### src/rtl/spi_pkg.sv
`default_nettype none
// ============================================================================
//  Module   : spi_pkg
//  Purpose  : Shared definitions for the SPI responder.
//             - Default byte width and default underrun reply byte.
//             - FSM state encoding (IDLE / LOAD / SHIFT).
//  Revision : 1.0 - initial release
// ============================================================================
package spi_pkg;

  localparam int         SPI_DATA_W    = 8;
  localparam logic [7:0] SPI_IDLE_BYTE = 8'h00;

  typedef enum logic [1:0] {
    ST_IDLE  = 2'd0,
    ST_LOAD  = 2'd1,
    ST_SHIFT = 2'd2
  } spi_state_e;

endpackage
`default_nettype wire

### src/rtl/spi_sync_edge.sv
`default_nettype none
// ============================================================================
//  Module   : spi_sync_edge
//  Purpose  : Brings one asynchronous pin into the clk domain through a
//             SYNC_STAGES flop chain, then one edge-detect flop. An edge on
//             the pin shows up as a one-clk rise/fall pulse that the next
//             clk edge acts on (SYNC_STAGES+1 clk pin-to-action latency).
//  Ports    : clk     - system clock
//             rst     - asynchronous active-high reset
//             din_i   - asynchronous input pin
//             level_o - synchronised level
//             rise_o  - one-clk pulse on a synchronised 0->1 transition
//             fall_o  - one-clk pulse on a synchronised 1->0 transition
//  Revision : 1.0 - initial release
// ============================================================================
module spi_sync_edge #(
  parameter int   SYNC_STAGES = 2,
  parameter logic RST_VAL     = 1'b0
) (
  input  logic clk,
  input  logic rst,
  input  logic din_i,
  output logic level_o,
  output logic rise_o,
  output logic fall_o
);

  logic [SYNC_STAGES-1:0] sync_q;
  logic                   prev_q;

  // Reset to the pin's idle level so that leaving reset never fakes an edge.
  always_ff @(posedge clk or posedge rst) begin
    if (rst) begin
      sync_q <= {SYNC_STAGES{RST_VAL}};
      prev_q <= RST_VAL;
    end else begin
      sync_q <= {sync_q[SYNC_STAGES-2:0], din_i};
      prev_q <= sync_q[SYNC_STAGES-1];
    end
  end

  assign level_o = sync_q[SYNC_STAGES-1];
  assign rise_o  = level_o & ~prev_q;
  assign fall_o  = ~level_o & prev_q;

endmodule
`default_nettype wire

### src/rtl/spi_slave_dual_resp.sv
`default_nettype none
// ============================================================================
//  Module   : spi_slave_dual_resp
//  Purpose  : SPI mode-0 responder, MSB first, one instance per ss_n line.
//             sck/ss_n/mosi are oversampled in the clk domain. Replies come
//             from a one-entry holding register filled by a valid/ready
//             handshake; received bytes appear on rx_data with rx_valid.
//  Ports    : clk, rst          - clock, asynchronous active-high reset
//             sck, ss_n, mosi   - SPI pins from the master (asynchronous)
//             miso, miso_oe     - reply data and its drive enable
//             tx_data/valid/ready - reply byte handshake
//             rx_data, rx_valid - received byte and one-clk strobe
//             busy              - frame in progress
//             tx_underrun       - byte started with empty holding register
//             frame_abort       - ss_n deasserted in the middle of a byte
//  Options  : SPI_SLAVE_ECHO_EN - when defined, an underrun replies with the
//             last received byte instead of IDLE_BYTE.
//  Revision : 1.0 - initial release
// ============================================================================
module spi_slave_dual_resp
  import spi_pkg::*;
#(
  parameter int                DATA_W      = SPI_DATA_W,
  parameter int                SYNC_STAGES = 2,
  parameter logic [DATA_W-1:0] IDLE_BYTE   = DATA_W'(SPI_IDLE_BYTE)
) (
  input  logic              clk,
  input  logic              rst,
  input  logic              sck,
  input  logic              ss_n,
  input  logic              mosi,
  output logic              miso,
  output logic              miso_oe,
  input  logic [DATA_W-1:0] tx_data,
  input  logic              tx_valid,
  output logic              tx_ready,
  output logic [DATA_W-1:0] rx_data,
  output logic              rx_valid,
  output logic              busy,
  output logic              tx_underrun,
  output logic              frame_abort
);

  localparam int               CNT_W    = $clog2(DATA_W);
  localparam logic [CNT_W-1:0] LAST_BIT = CNT_W'(DATA_W - 1);

  logic sck_lvl, sck_rise, sck_fall;
  logic ss_lvl, ss_rise, ss_fall;
  logic mosi_lvl, mosi_rise, mosi_fall;
  logic w_unused;

  spi_sync_edge #(.SYNC_STAGES(SYNC_STAGES), .RST_VAL(1'b0)) u_sync_sck (
    .clk(clk), .rst(rst), .din_i(sck),
    .level_o(sck_lvl), .rise_o(sck_rise), .fall_o(sck_fall));

  spi_sync_edge #(.SYNC_STAGES(SYNC_STAGES), .RST_VAL(1'b1)) u_sync_ss (
    .clk(clk), .rst(rst), .din_i(ss_n),
    .level_o(ss_lvl), .rise_o(ss_rise), .fall_o(ss_fall));

  spi_sync_edge #(.SYNC_STAGES(SYNC_STAGES), .RST_VAL(1'b0)) u_sync_mosi (
    .clk(clk), .rst(rst), .din_i(mosi),
    .level_o(mosi_lvl), .rise_o(mosi_rise), .fall_o(mosi_fall));

  assign w_unused = &{1'b0, sck_lvl, ss_lvl, mosi_rise, mosi_fall};

  spi_state_e        state_q, state_d;
  logic [CNT_W-1:0]  bitcnt_q, bitcnt_d;
  logic [DATA_W-1:0] rx_shift_q, rx_shift_d;
  logic [DATA_W-1:0] tx_shift_q, tx_shift_d;
  logic [DATA_W-1:0] hold_q, hold_d;
  logic              hold_full_q, hold_full_d;
  logic              load_pend_q, load_pend_d;
  logic              miso_q, miso_d;
  logic              miso_oe_q, miso_oe_d;
  logic [DATA_W-1:0] rx_data_q, rx_data_d;
  logic              rx_valid_q, rx_valid_d;
  logic              underrun_q, underrun_d;
  logic              abort_q, abort_d;

  logic              do_load;
  logic              byte_last;
  logic [DATA_W-1:0] load_byte;
  logic [DATA_W-1:0] rx_next;
  logic [DATA_W-1:0] fallback;

`ifdef SPI_SLAVE_ECHO_EN
  assign fallback = rx_data_q;
`else
  assign fallback = IDLE_BYTE;
`endif

  always_ff @(posedge clk or posedge rst) begin
    if (rst) begin
      state_q     <= ST_IDLE;
      bitcnt_q    <= '0;
      rx_shift_q  <= '0;
      tx_shift_q  <= '0;
      hold_q      <= '0;
      hold_full_q <= 1'b0;
      load_pend_q <= 1'b0;
      miso_q      <= 1'b0;
      miso_oe_q   <= 1'b0;
      rx_data_q   <= '0;
      rx_valid_q  <= 1'b0;
      underrun_q  <= 1'b0;
      abort_q     <= 1'b0;
    end else begin
      state_q     <= state_d;
      bitcnt_q    <= bitcnt_d;
      rx_shift_q  <= rx_shift_d;
      tx_shift_q  <= tx_shift_d;
      hold_q      <= hold_d;
      hold_full_q <= hold_full_d;
      load_pend_q <= load_pend_d;
      miso_q      <= miso_d;
      miso_oe_q   <= miso_oe_d;
      rx_data_q   <= rx_data_d;
      rx_valid_q  <= rx_valid_d;
      underrun_q  <= underrun_d;
      abort_q     <= abort_d;
    end
  end

  always_comb begin
    state_d     = state_q;
    bitcnt_d    = bitcnt_q;
    rx_shift_d  = rx_shift_q;
    tx_shift_d  = tx_shift_q;
    hold_d      = hold_q;
    hold_full_d = hold_full_q;
    load_pend_d = load_pend_q;
    miso_d      = miso_q;
    miso_oe_d   = miso_oe_q;
    rx_data_d   = rx_data_q;
    rx_valid_d  = 1'b0;
    underrun_d  = 1'b0;
    abort_d     = 1'b0;
    do_load     = 1'b0;
    load_byte   = '0;
    rx_next     = {rx_shift_q[DATA_W-2:0], mosi_lvl};
    byte_last   = sck_rise && (bitcnt_q == LAST_BIT);

    unique case (state_q)
      ST_IDLE: begin
        if (ss_fall) state_d = ST_LOAD;
      end
      ST_LOAD: begin
        if (ss_rise) begin
          state_d   = ST_IDLE;
          miso_oe_d = 1'b0;
          miso_d    = 1'b0;
        end else begin
          do_load     = 1'b1;
          miso_oe_d   = 1'b1;
          bitcnt_d    = '0;
          load_pend_d = 1'b0;
          state_d     = ST_SHIFT;
        end
      end
      ST_SHIFT: begin
        if (sck_rise) begin
          rx_shift_d = rx_next;
          if (byte_last) begin
            rx_data_d   = rx_next;
            rx_valid_d  = 1'b1;
            bitcnt_d    = '0;
            // Next byte is loaded on the coming sck fall.
            load_pend_d = 1'b1;
          end else begin
            bitcnt_d = bitcnt_q + CNT_W'(1);
          end
        end
        // ss_rise wins over a coincident sck fall, so a master that drops
        // sck and ss_n together does not trigger a spurious reload.
        if (ss_rise) begin
          state_d     = ST_IDLE;
          miso_oe_d   = 1'b0;
          miso_d      = 1'b0;
          load_pend_d = 1'b0;
          bitcnt_d    = '0;
          abort_d     = sck_rise ? !byte_last : (bitcnt_q != '0);
        end else if (sck_fall) begin
          if (load_pend_q) begin
            do_load     = 1'b1;
            load_pend_d = 1'b0;
          end else begin
            tx_shift_d = tx_shift_q << 1;
            miso_d     = tx_shift_q[DATA_W-2];
          end
        end
      end
      default: state_d = ST_IDLE;
    endcase

    // Holding register: a load drains it first; a handshake into an empty
    // register during a load bypasses straight into the shifter.
    if (do_load) begin
      if (hold_full_q) begin
        load_byte   = hold_q;
        hold_full_d = 1'b0;
      end else if (tx_valid) begin
        load_byte = tx_data;
      end else begin
        load_byte  = fallback;
        underrun_d = 1'b1;
      end
      tx_shift_d = load_byte;
      miso_d     = load_byte[DATA_W-1];
    end else if (tx_valid && !hold_full_q) begin
      hold_d      = tx_data;
      hold_full_d = 1'b1;
    end
  end

  assign miso        = miso_q;
  assign miso_oe     = miso_oe_q;
  assign tx_ready    = ~hold_full_q;
  assign rx_data     = rx_data_q;
  assign rx_valid    = rx_valid_q;
  assign busy        = (state_q != ST_IDLE);
  assign tx_underrun = underrun_q;
  assign frame_abort = abort_q;

endmodule
`default_nettype wire
### config.mk
export PLATFORM = ihp-sg13g2
export DESIGN_NAME = spi_slave_dual_resp
export DESIGN_NICKNAME = d
export VERILOG_FILES = /design/src/rtl/spi_pkg.sv /design/src/rtl/spi_sync_edge.sv /design/src/rtl/spi_slave_dual_resp.sv
export SDC_FILE = /design/constraint.sdc
export NUM_CORES = 1
export LEC_CHECK = 0
export ABC_CLOCK_PERIOD_IN_PS = 1700
export BUFFER_PORTS_ARGS = -buffer_cell sg13g2_buf_2
export CORE_MARGIN = 25
export CORE_UTILIZATION = 50
export CTS_CLUSTER_DIAMETER = 60
export DETAILED_ROUTE_END_ITERATION = 16
export PLACE_DENSITY = 0.84
export RECOVER_POWER = 25
export SYNTH_ARGS = -nofsm -noshare
export SYNTH_HDL_FRONTEND = slang
export SYNTH_SLANG_ARGS = --single-unit
### constraint.sdc
create_clock -name clk -period 1.7 [get_ports clk]
set_clock_uncertainty 0.2 [all_clocks]
set_input_delay 0.255 -clock clk [delete_from_list [all_inputs] [get_ports clk]]
set_output_delay 0.255 -clock clk [all_outputs]
set_load 0.03 [all_outputs]
==> reports/summary.txt, run 1 <==
Run status: finished with violations
Failing checks: negative hold slack
Buf+Inv Stages, Crit Path: 1
Max-fanout violation count: 0
Crit path largest cell delay: 0.26 ns
Postcts setup bufs: 0
Setup-failing EPs final: 0
WP depth: 5
Design Power: 2.820 mW
Post-route DRC: 0
Final hold viol count: 1
Post-route insts no fill: 234
Final setup TNS: 0 ns
Yosys reg bits: 50
Die Width: 138.3 um
Sequential-to-total area share from yosys stat: 0.6285
Final Slew Violations: 0
CP arrival: 1.40 ns
Pin slew with the least headroom to its limit: 0.2296 ns
Mapped Area: 3897 um^2
I/O pin total: 29
Kind of critical path: reg2reg
CTS resizes: 0
Final WL: 5735 um
Cells after DPL: 210
Metal4 Routed Length: 35 um
Pwr/cell area: 623.6 nW/um^2
Hold-fix buffers, CTS: 5
Startpoint Class: flip-flop
FF-to-FF path depth: 5
Clock Root Buffer: buf_4
Largest net degree at the start of global routing: 9
Max FO, Critical Path: 8
Syn Inst Count: 173
Hold WS: -0.001917 ns
Total gr overflow: 0
Area after DPL: 4213 um^2
RSZ-0062 raised after global routing: false
Clock sinks: 50
Core footprint: 7305 um^2
Worst slack at placement: 0.2553 ns
Slew margin rel.: 0.9084
Inserted Diodes: 0
Die Ht: 138.3 um
Post-route ant nets: 0
Clk slew on worst S/H paths: 0.05 ns
DIE AREA: 19120 um^2
Pleak: 202.3 nW
Worst reg2reg setup slack: 0.23 ns
DRT Metal2 WL: 2966 um
YS warnings: 1
Reg2reg start: state_q[1]
Area grow syn2layout: 16.01%
Initial antenna violation count: 0
Initial Util: 0.5335
DR iter-0 viols: 63
Worst endpoint required time: 1.62 ns
Via count: 1359
Number of max-cap violations: 0
Placer Congestion: 0.4966
Post-route cell area: 4521 um^2
# rows: 22
Num CTS Buffers: 9
Worst hold path depth: 0
N_taps: 0
Synthesized net count: 187
Slowest CP cell: dfrbpq_1
Final worst slack: 0.2262 ns
Vias in the first global route: 1531
Share of cells above drive strength 1: 0.2051
Mean Syn Cell Area: 22.53 um^2
Clock Latency Late Sink: 0.23 ns
Detailed placer's ending HPWL: 4357 um
GRT Util Overall: 0.04307
DR vias/cell: 5.808
Final worst path period share: 0.8670
First-pass GRT wire length: 9244 um
FF-to-FF End: hold_q[2]
CP Launch Point: state_q[1]
Max clock buf depth: 2
Post-layout net count: 244
Fmax: 678.5 MHz
Crit end category: flip-flop
Library cells used by synthesis: 26
Hold Crit Class: reg2reg
DR pass1 iterations: 4
CP endpoint: hold_q[2]
Worst path top cell family by delay: flip-flops
VDD IR max: 0.003758 V
WL per Instance: 24.51 um
Crit-path cells: nor2b_1 > a21oi_2 > o21ai_1 > buf_1 > mux2_1
Routed wl Metal3: 2734 um
CTS tree: built
Total number of H-tree levels: 3
Port Buffers: 28
Min Tclk post-route: 1.474 ns
==> cell usage after synthesis <==
library cell   n  area share
a221oi_1       1      0.0037
nand2_1       10       0.019
nand2b_2       2      0.0074
nor4_1         4       0.011
and2_1         2      0.0047
nand3_1        4      0.0093
nor2b_2        1      0.0033
or3_2          1      0.0037
buf_4          1      0.0037
a21o_1         2      0.0065
a21oi_2        2      0.0074
buf_1          2      0.0037
nor2_1         6       0.011
buf_2          1      0.0023
nor2b_1        4      0.0093
a22oi_1        4       0.011
dfrbpq_1      50        0.63
a21oi_1        4      0.0093
nand2b_1       4      0.0093
mux2_1        37        0.17
nor3_1         3      0.0070
or2_2          1      0.0028
nor2_2         2      0.0056
inv_1         12       0.017
o21ai_1       12       0.028
nand3b_1       1      0.0033
==> worst min-delay path by stage <==
stage / from / slack, ns / endpoint
after floorplan: u_sync_mosi.sync_q[0] / -0.02 / u_sync_mosi.sync_q[1]
final: u_sync_ss.sync_q[0] / -0.002 / u_sync_ss.sync_q[1]
after global routing: tx_data[5] / 0.0002 / hold_q[5]
after global placement: u_sync_sck.sync_q[0] / -0.02 / u_sync_sck.sync_q[1]
after detailed placement: u_sync_sck.sync_q[0] / -0.01 / u_sync_sck.sync_q[1]
after CTS: u_sync_ss.sync_q[0] / 0.0003 / u_sync_ss.sync_q[1]
==> state kept, by name (all words and copies together) (netlist names), 2 cells and up <==
| name | cells |
|---|---|
| hold_q | 8 |
| rx_data | 8 |
| rx_shift_q | 7 |
| tx_shift_q | 7 |
| bitcnt_q | 3 |
| state_q | 2 |
| u_sync_mosi.sync_q | 2 |
| u_sync_sck.sync_q | 2 |
| u_sync_ss.sync_q | 2 |
==> final cells by class <==
cell class | instances | area, um^2
Timing Repair Buffer | 50 | 499.0
Sequential cell | 50 | 2449
Multi-Input combinational cell | 107 | 1344
Inverter | 12 | 65.32
Clock buffer | 9 | 130.6
Clock inverter | 6 | 32.66
Fill cell | 350 | 2783
==> kinds of logic after synthesis <==
group | after synthesis | synth area share
AOI/OAI and AO/OA | 25 | 0.06607
buffers and inverters | 16 | 0.02654
DFF | 50 | 0.6285
and+or+nand+nor | 45 | 0.1066
muxes | 37 | 0.1723
==> layout by cell type (no fill, tap or decap), drive strengths merged, types with 5 or more instances in the layout <==
cell type / n
dfrbpq: 50
buf: 50
mux2: 37
inv: 18
o21ai: 12
nand2: 10
dlygate4sd3: 9
nor2: 8
nand2b: 6
a21oi: 6
nor2b: 5
==> power breakdown <==
| group | internal, mW | switching, mW | total [mW] |
|---|---|---|---|
| clock | 0.206 | 0.252 | 0.457 |
| sequential | 1.89 | 0.0931 | 1.98 |
| combinational | 0.217 | 0.167 | 0.384 |
==> metal layers <==
layer / vias to the layer above / track usage / part of all wire
Metal3: 8 / 0.07482 / 0.48
Metal4: 0 / 0 / 0.0061
Metal5: - / 0 / 0
Metal1: 759 / - / -
Metal2: 592 / 0.1000 / 0.52
==> metrics by stage <==
stage,hold slack [ns],util
2_1_floorplan,-0.01642,-
3_3_place_gp,-0.01587,0.5768
3_5_place_dp,-0.01441,0.5768
4_1_cts,0.0003102,0.6103
5_1_grt,0.0002025,0.6190
6_report,-0.001917,0.6190
Power figures use the tool's default switching activity.
==> run 2, diff against run 1 <==
==> constraint.sdc (replaced) <==
create_clock -name clk -period 1.7 [get_ports clk]
set_clock_uncertainty 0.2 [all_clocks]
set_input_delay 0.51 -clock clk [delete_from_list [all_inputs] [get_ports clk]]
set_output_delay 0.51 -clock clk [all_outputs]
set_load 0.03 [all_outputs]
==> reports/summary.txt, run 2 (same netlist as run 1, synthesis figures left out) <==
Run status: finished with violations
Failing checks: negative hold slack
Reg2reg start: state_q[0]
First-pass GRT wire length: 8920 um
Final setup TNS: 0 ns
Crit path largest cell delay: 0.24 ns
Buf+Inv Stages, Crit Path: 1
CP Launch Point: state_q[1]
Die Width: 138.3 um
Inserted Diodes: 0
I/O pin total: 29
Max FO, Critical Path: 7
Fmax: 687.8 MHz
Cell-internal power: 2.298 mW
Fillcell total: 379
VDD IR max: 0.003585 V
Slowest CP cell: dfrbpq_1
Total number of H-tree levels: 3
Final WL: 5491 um
Final worst slack: 0.2462 ns
DR vias/cell: 5.938
Crit-path cells: or2_2 > buf_2
Worst slack at placement: 0.06868 ns
Post-layout net count: 235
Pwr/cell area: 637.6 nW/um^2
Worst path top cell family by delay: flip-flops
Area after DPL: 4220 um^2
Via count: 1336
Vias in the first global route: 1470
Clock Latency Late Sink: 0.23 ns
Clock sinks: 50
Final hold viol count: 2
Die Ht: 138.3 um
Psw: 0.5006 mW
Max clock buf depth: 2
Worst Hold Launch: u_sync_sck.sync_q[0]
Hold-fix buffers, CTS: 0
WL per Instance: 24.40 um
Startpoint Class: flip-flop
Max-fanout violation count: 0
CTS tree: built
Area grow syn2layout: 12.62%
# rows: 22
Num CTS Buffers: 9
Share of cells above drive strength 1: 0.2133
Largest net degree at the start of global routing: 9
Initial antenna violation count: 0
RSZ-0062 raised after global routing: false
Setup-failing EPs final: 0
Initial Util: 0.5335
Port Buffers: 28
Kind of critical path: reg2out
Switching Share: 0.1789
CP arrival: 0.74 ns
Postcts setup bufs: 0
Hold Crit Class: reg2reg
Total gr overflow: 0
Clock Power Share: 0.161
Hold WS: -0.002766 ns
Number of max-cap violations: 0
CTS resizes: 0
Commonest cells after routing, fill and taps aside: 50 x dfrbpq_1, 37 x mux2_1, 29 x buf_2
Final worst path period share: 0.8552
DIE AREA: 19120 um^2
Clk slew on worst S/H paths: 0.05 ns
Most common cell after layout, fill and taps aside: dfrbpq_1
Seq pwr share: 0.707
DR pass1 iterations: 4
Clock Root Buffer: buf_4
N_taps: 0
Detailed placer's ending HPWL: 4209 um
Comb pwr share: 0.132
Crit end category: output pin
Post-route DRC: 0
Core footprint: 7305 um^2
Post-route cell area: 4389 um^2
Pin slew with the least headroom to its limit: 0.3362 ns
Design Power: 2.798 mW
Worst endpoint required time: 0.99 ns
DR iter-0 viols: 55
Post-route ant nets: 0
GRT Util Overall: 0.04121
Final Slew Violations: 0
Placer Congestion: 0.5001
Pleak: 204.7 nW
Min Tclk post-route: 1.454 ns
Slew margin rel.: 0.8659
## run 2: cell count changes in the layout (fill, tap and decap cells not counted)
cell / previous run / this run
buf_2: 30 / 29
buf_8: 0 / 1
dlygate4sd3_1: 9 / 0
## run 2: through the flow
stage / hold slack (ns) / utilization / std cells
final: -0.002766 / 0.6008 / 225
after global routing: 0.003499 / 0.6008 / 225
after CTS: 0.001816 / 0.6001 / 224
after detailed placement: -0.01150 / 0.5777 / 209
after global placement: -0.01426 / 0.5777 / 209
after floorplan: -0.01642 / - / 173
## run 2: worst paths after layout
path	to	slack, ns	cells past startpoint
worst max-delay path	busy	0.25	2
worst min-delay path	u_sync_sck.sync_q[1]	-0.003	0
worst max register to register	hold_q[2]	0.29	5
worst min register to register	u_sync_sck.sync_q[1]	-0.003	0
max in group asynchronous	rx_data[0]	0.42	4
min in group asynchronous	rx_data[5]	0.39	2
## run 2: power by group through the flow
stage	clock network, mW	registers (mW)	logic, mW
after CTS	0.461	1.98	0.374
after global placement	0	2.00	0.365
after global routing	0.500	2.00	0.418
after detailed placement	0	2.00	0.373
final	0.450	1.98	0.370
after floorplan	0	1.99	0.272
## run 2: final cells by class
type,count,area (um^2),area share
Sequential cell,50,2449,0.5581
Multi-Input combinational cell,107,1344,0.3063
Timing Repair Buffer,41,366.5,0.08351
Clock buffer,9,130.6,0.02976
Inverter,12,65.32,0.01488
Clock inverter,6,32.66,0.007441
## run 2: metal layers
metal   wire, um  track usage  part of all wire
Metal3      2624      0.06973              0.48
Metal5         0            0                 0
Metal4        26            0            0.0047
Metal2      2841      0.09814              0.52
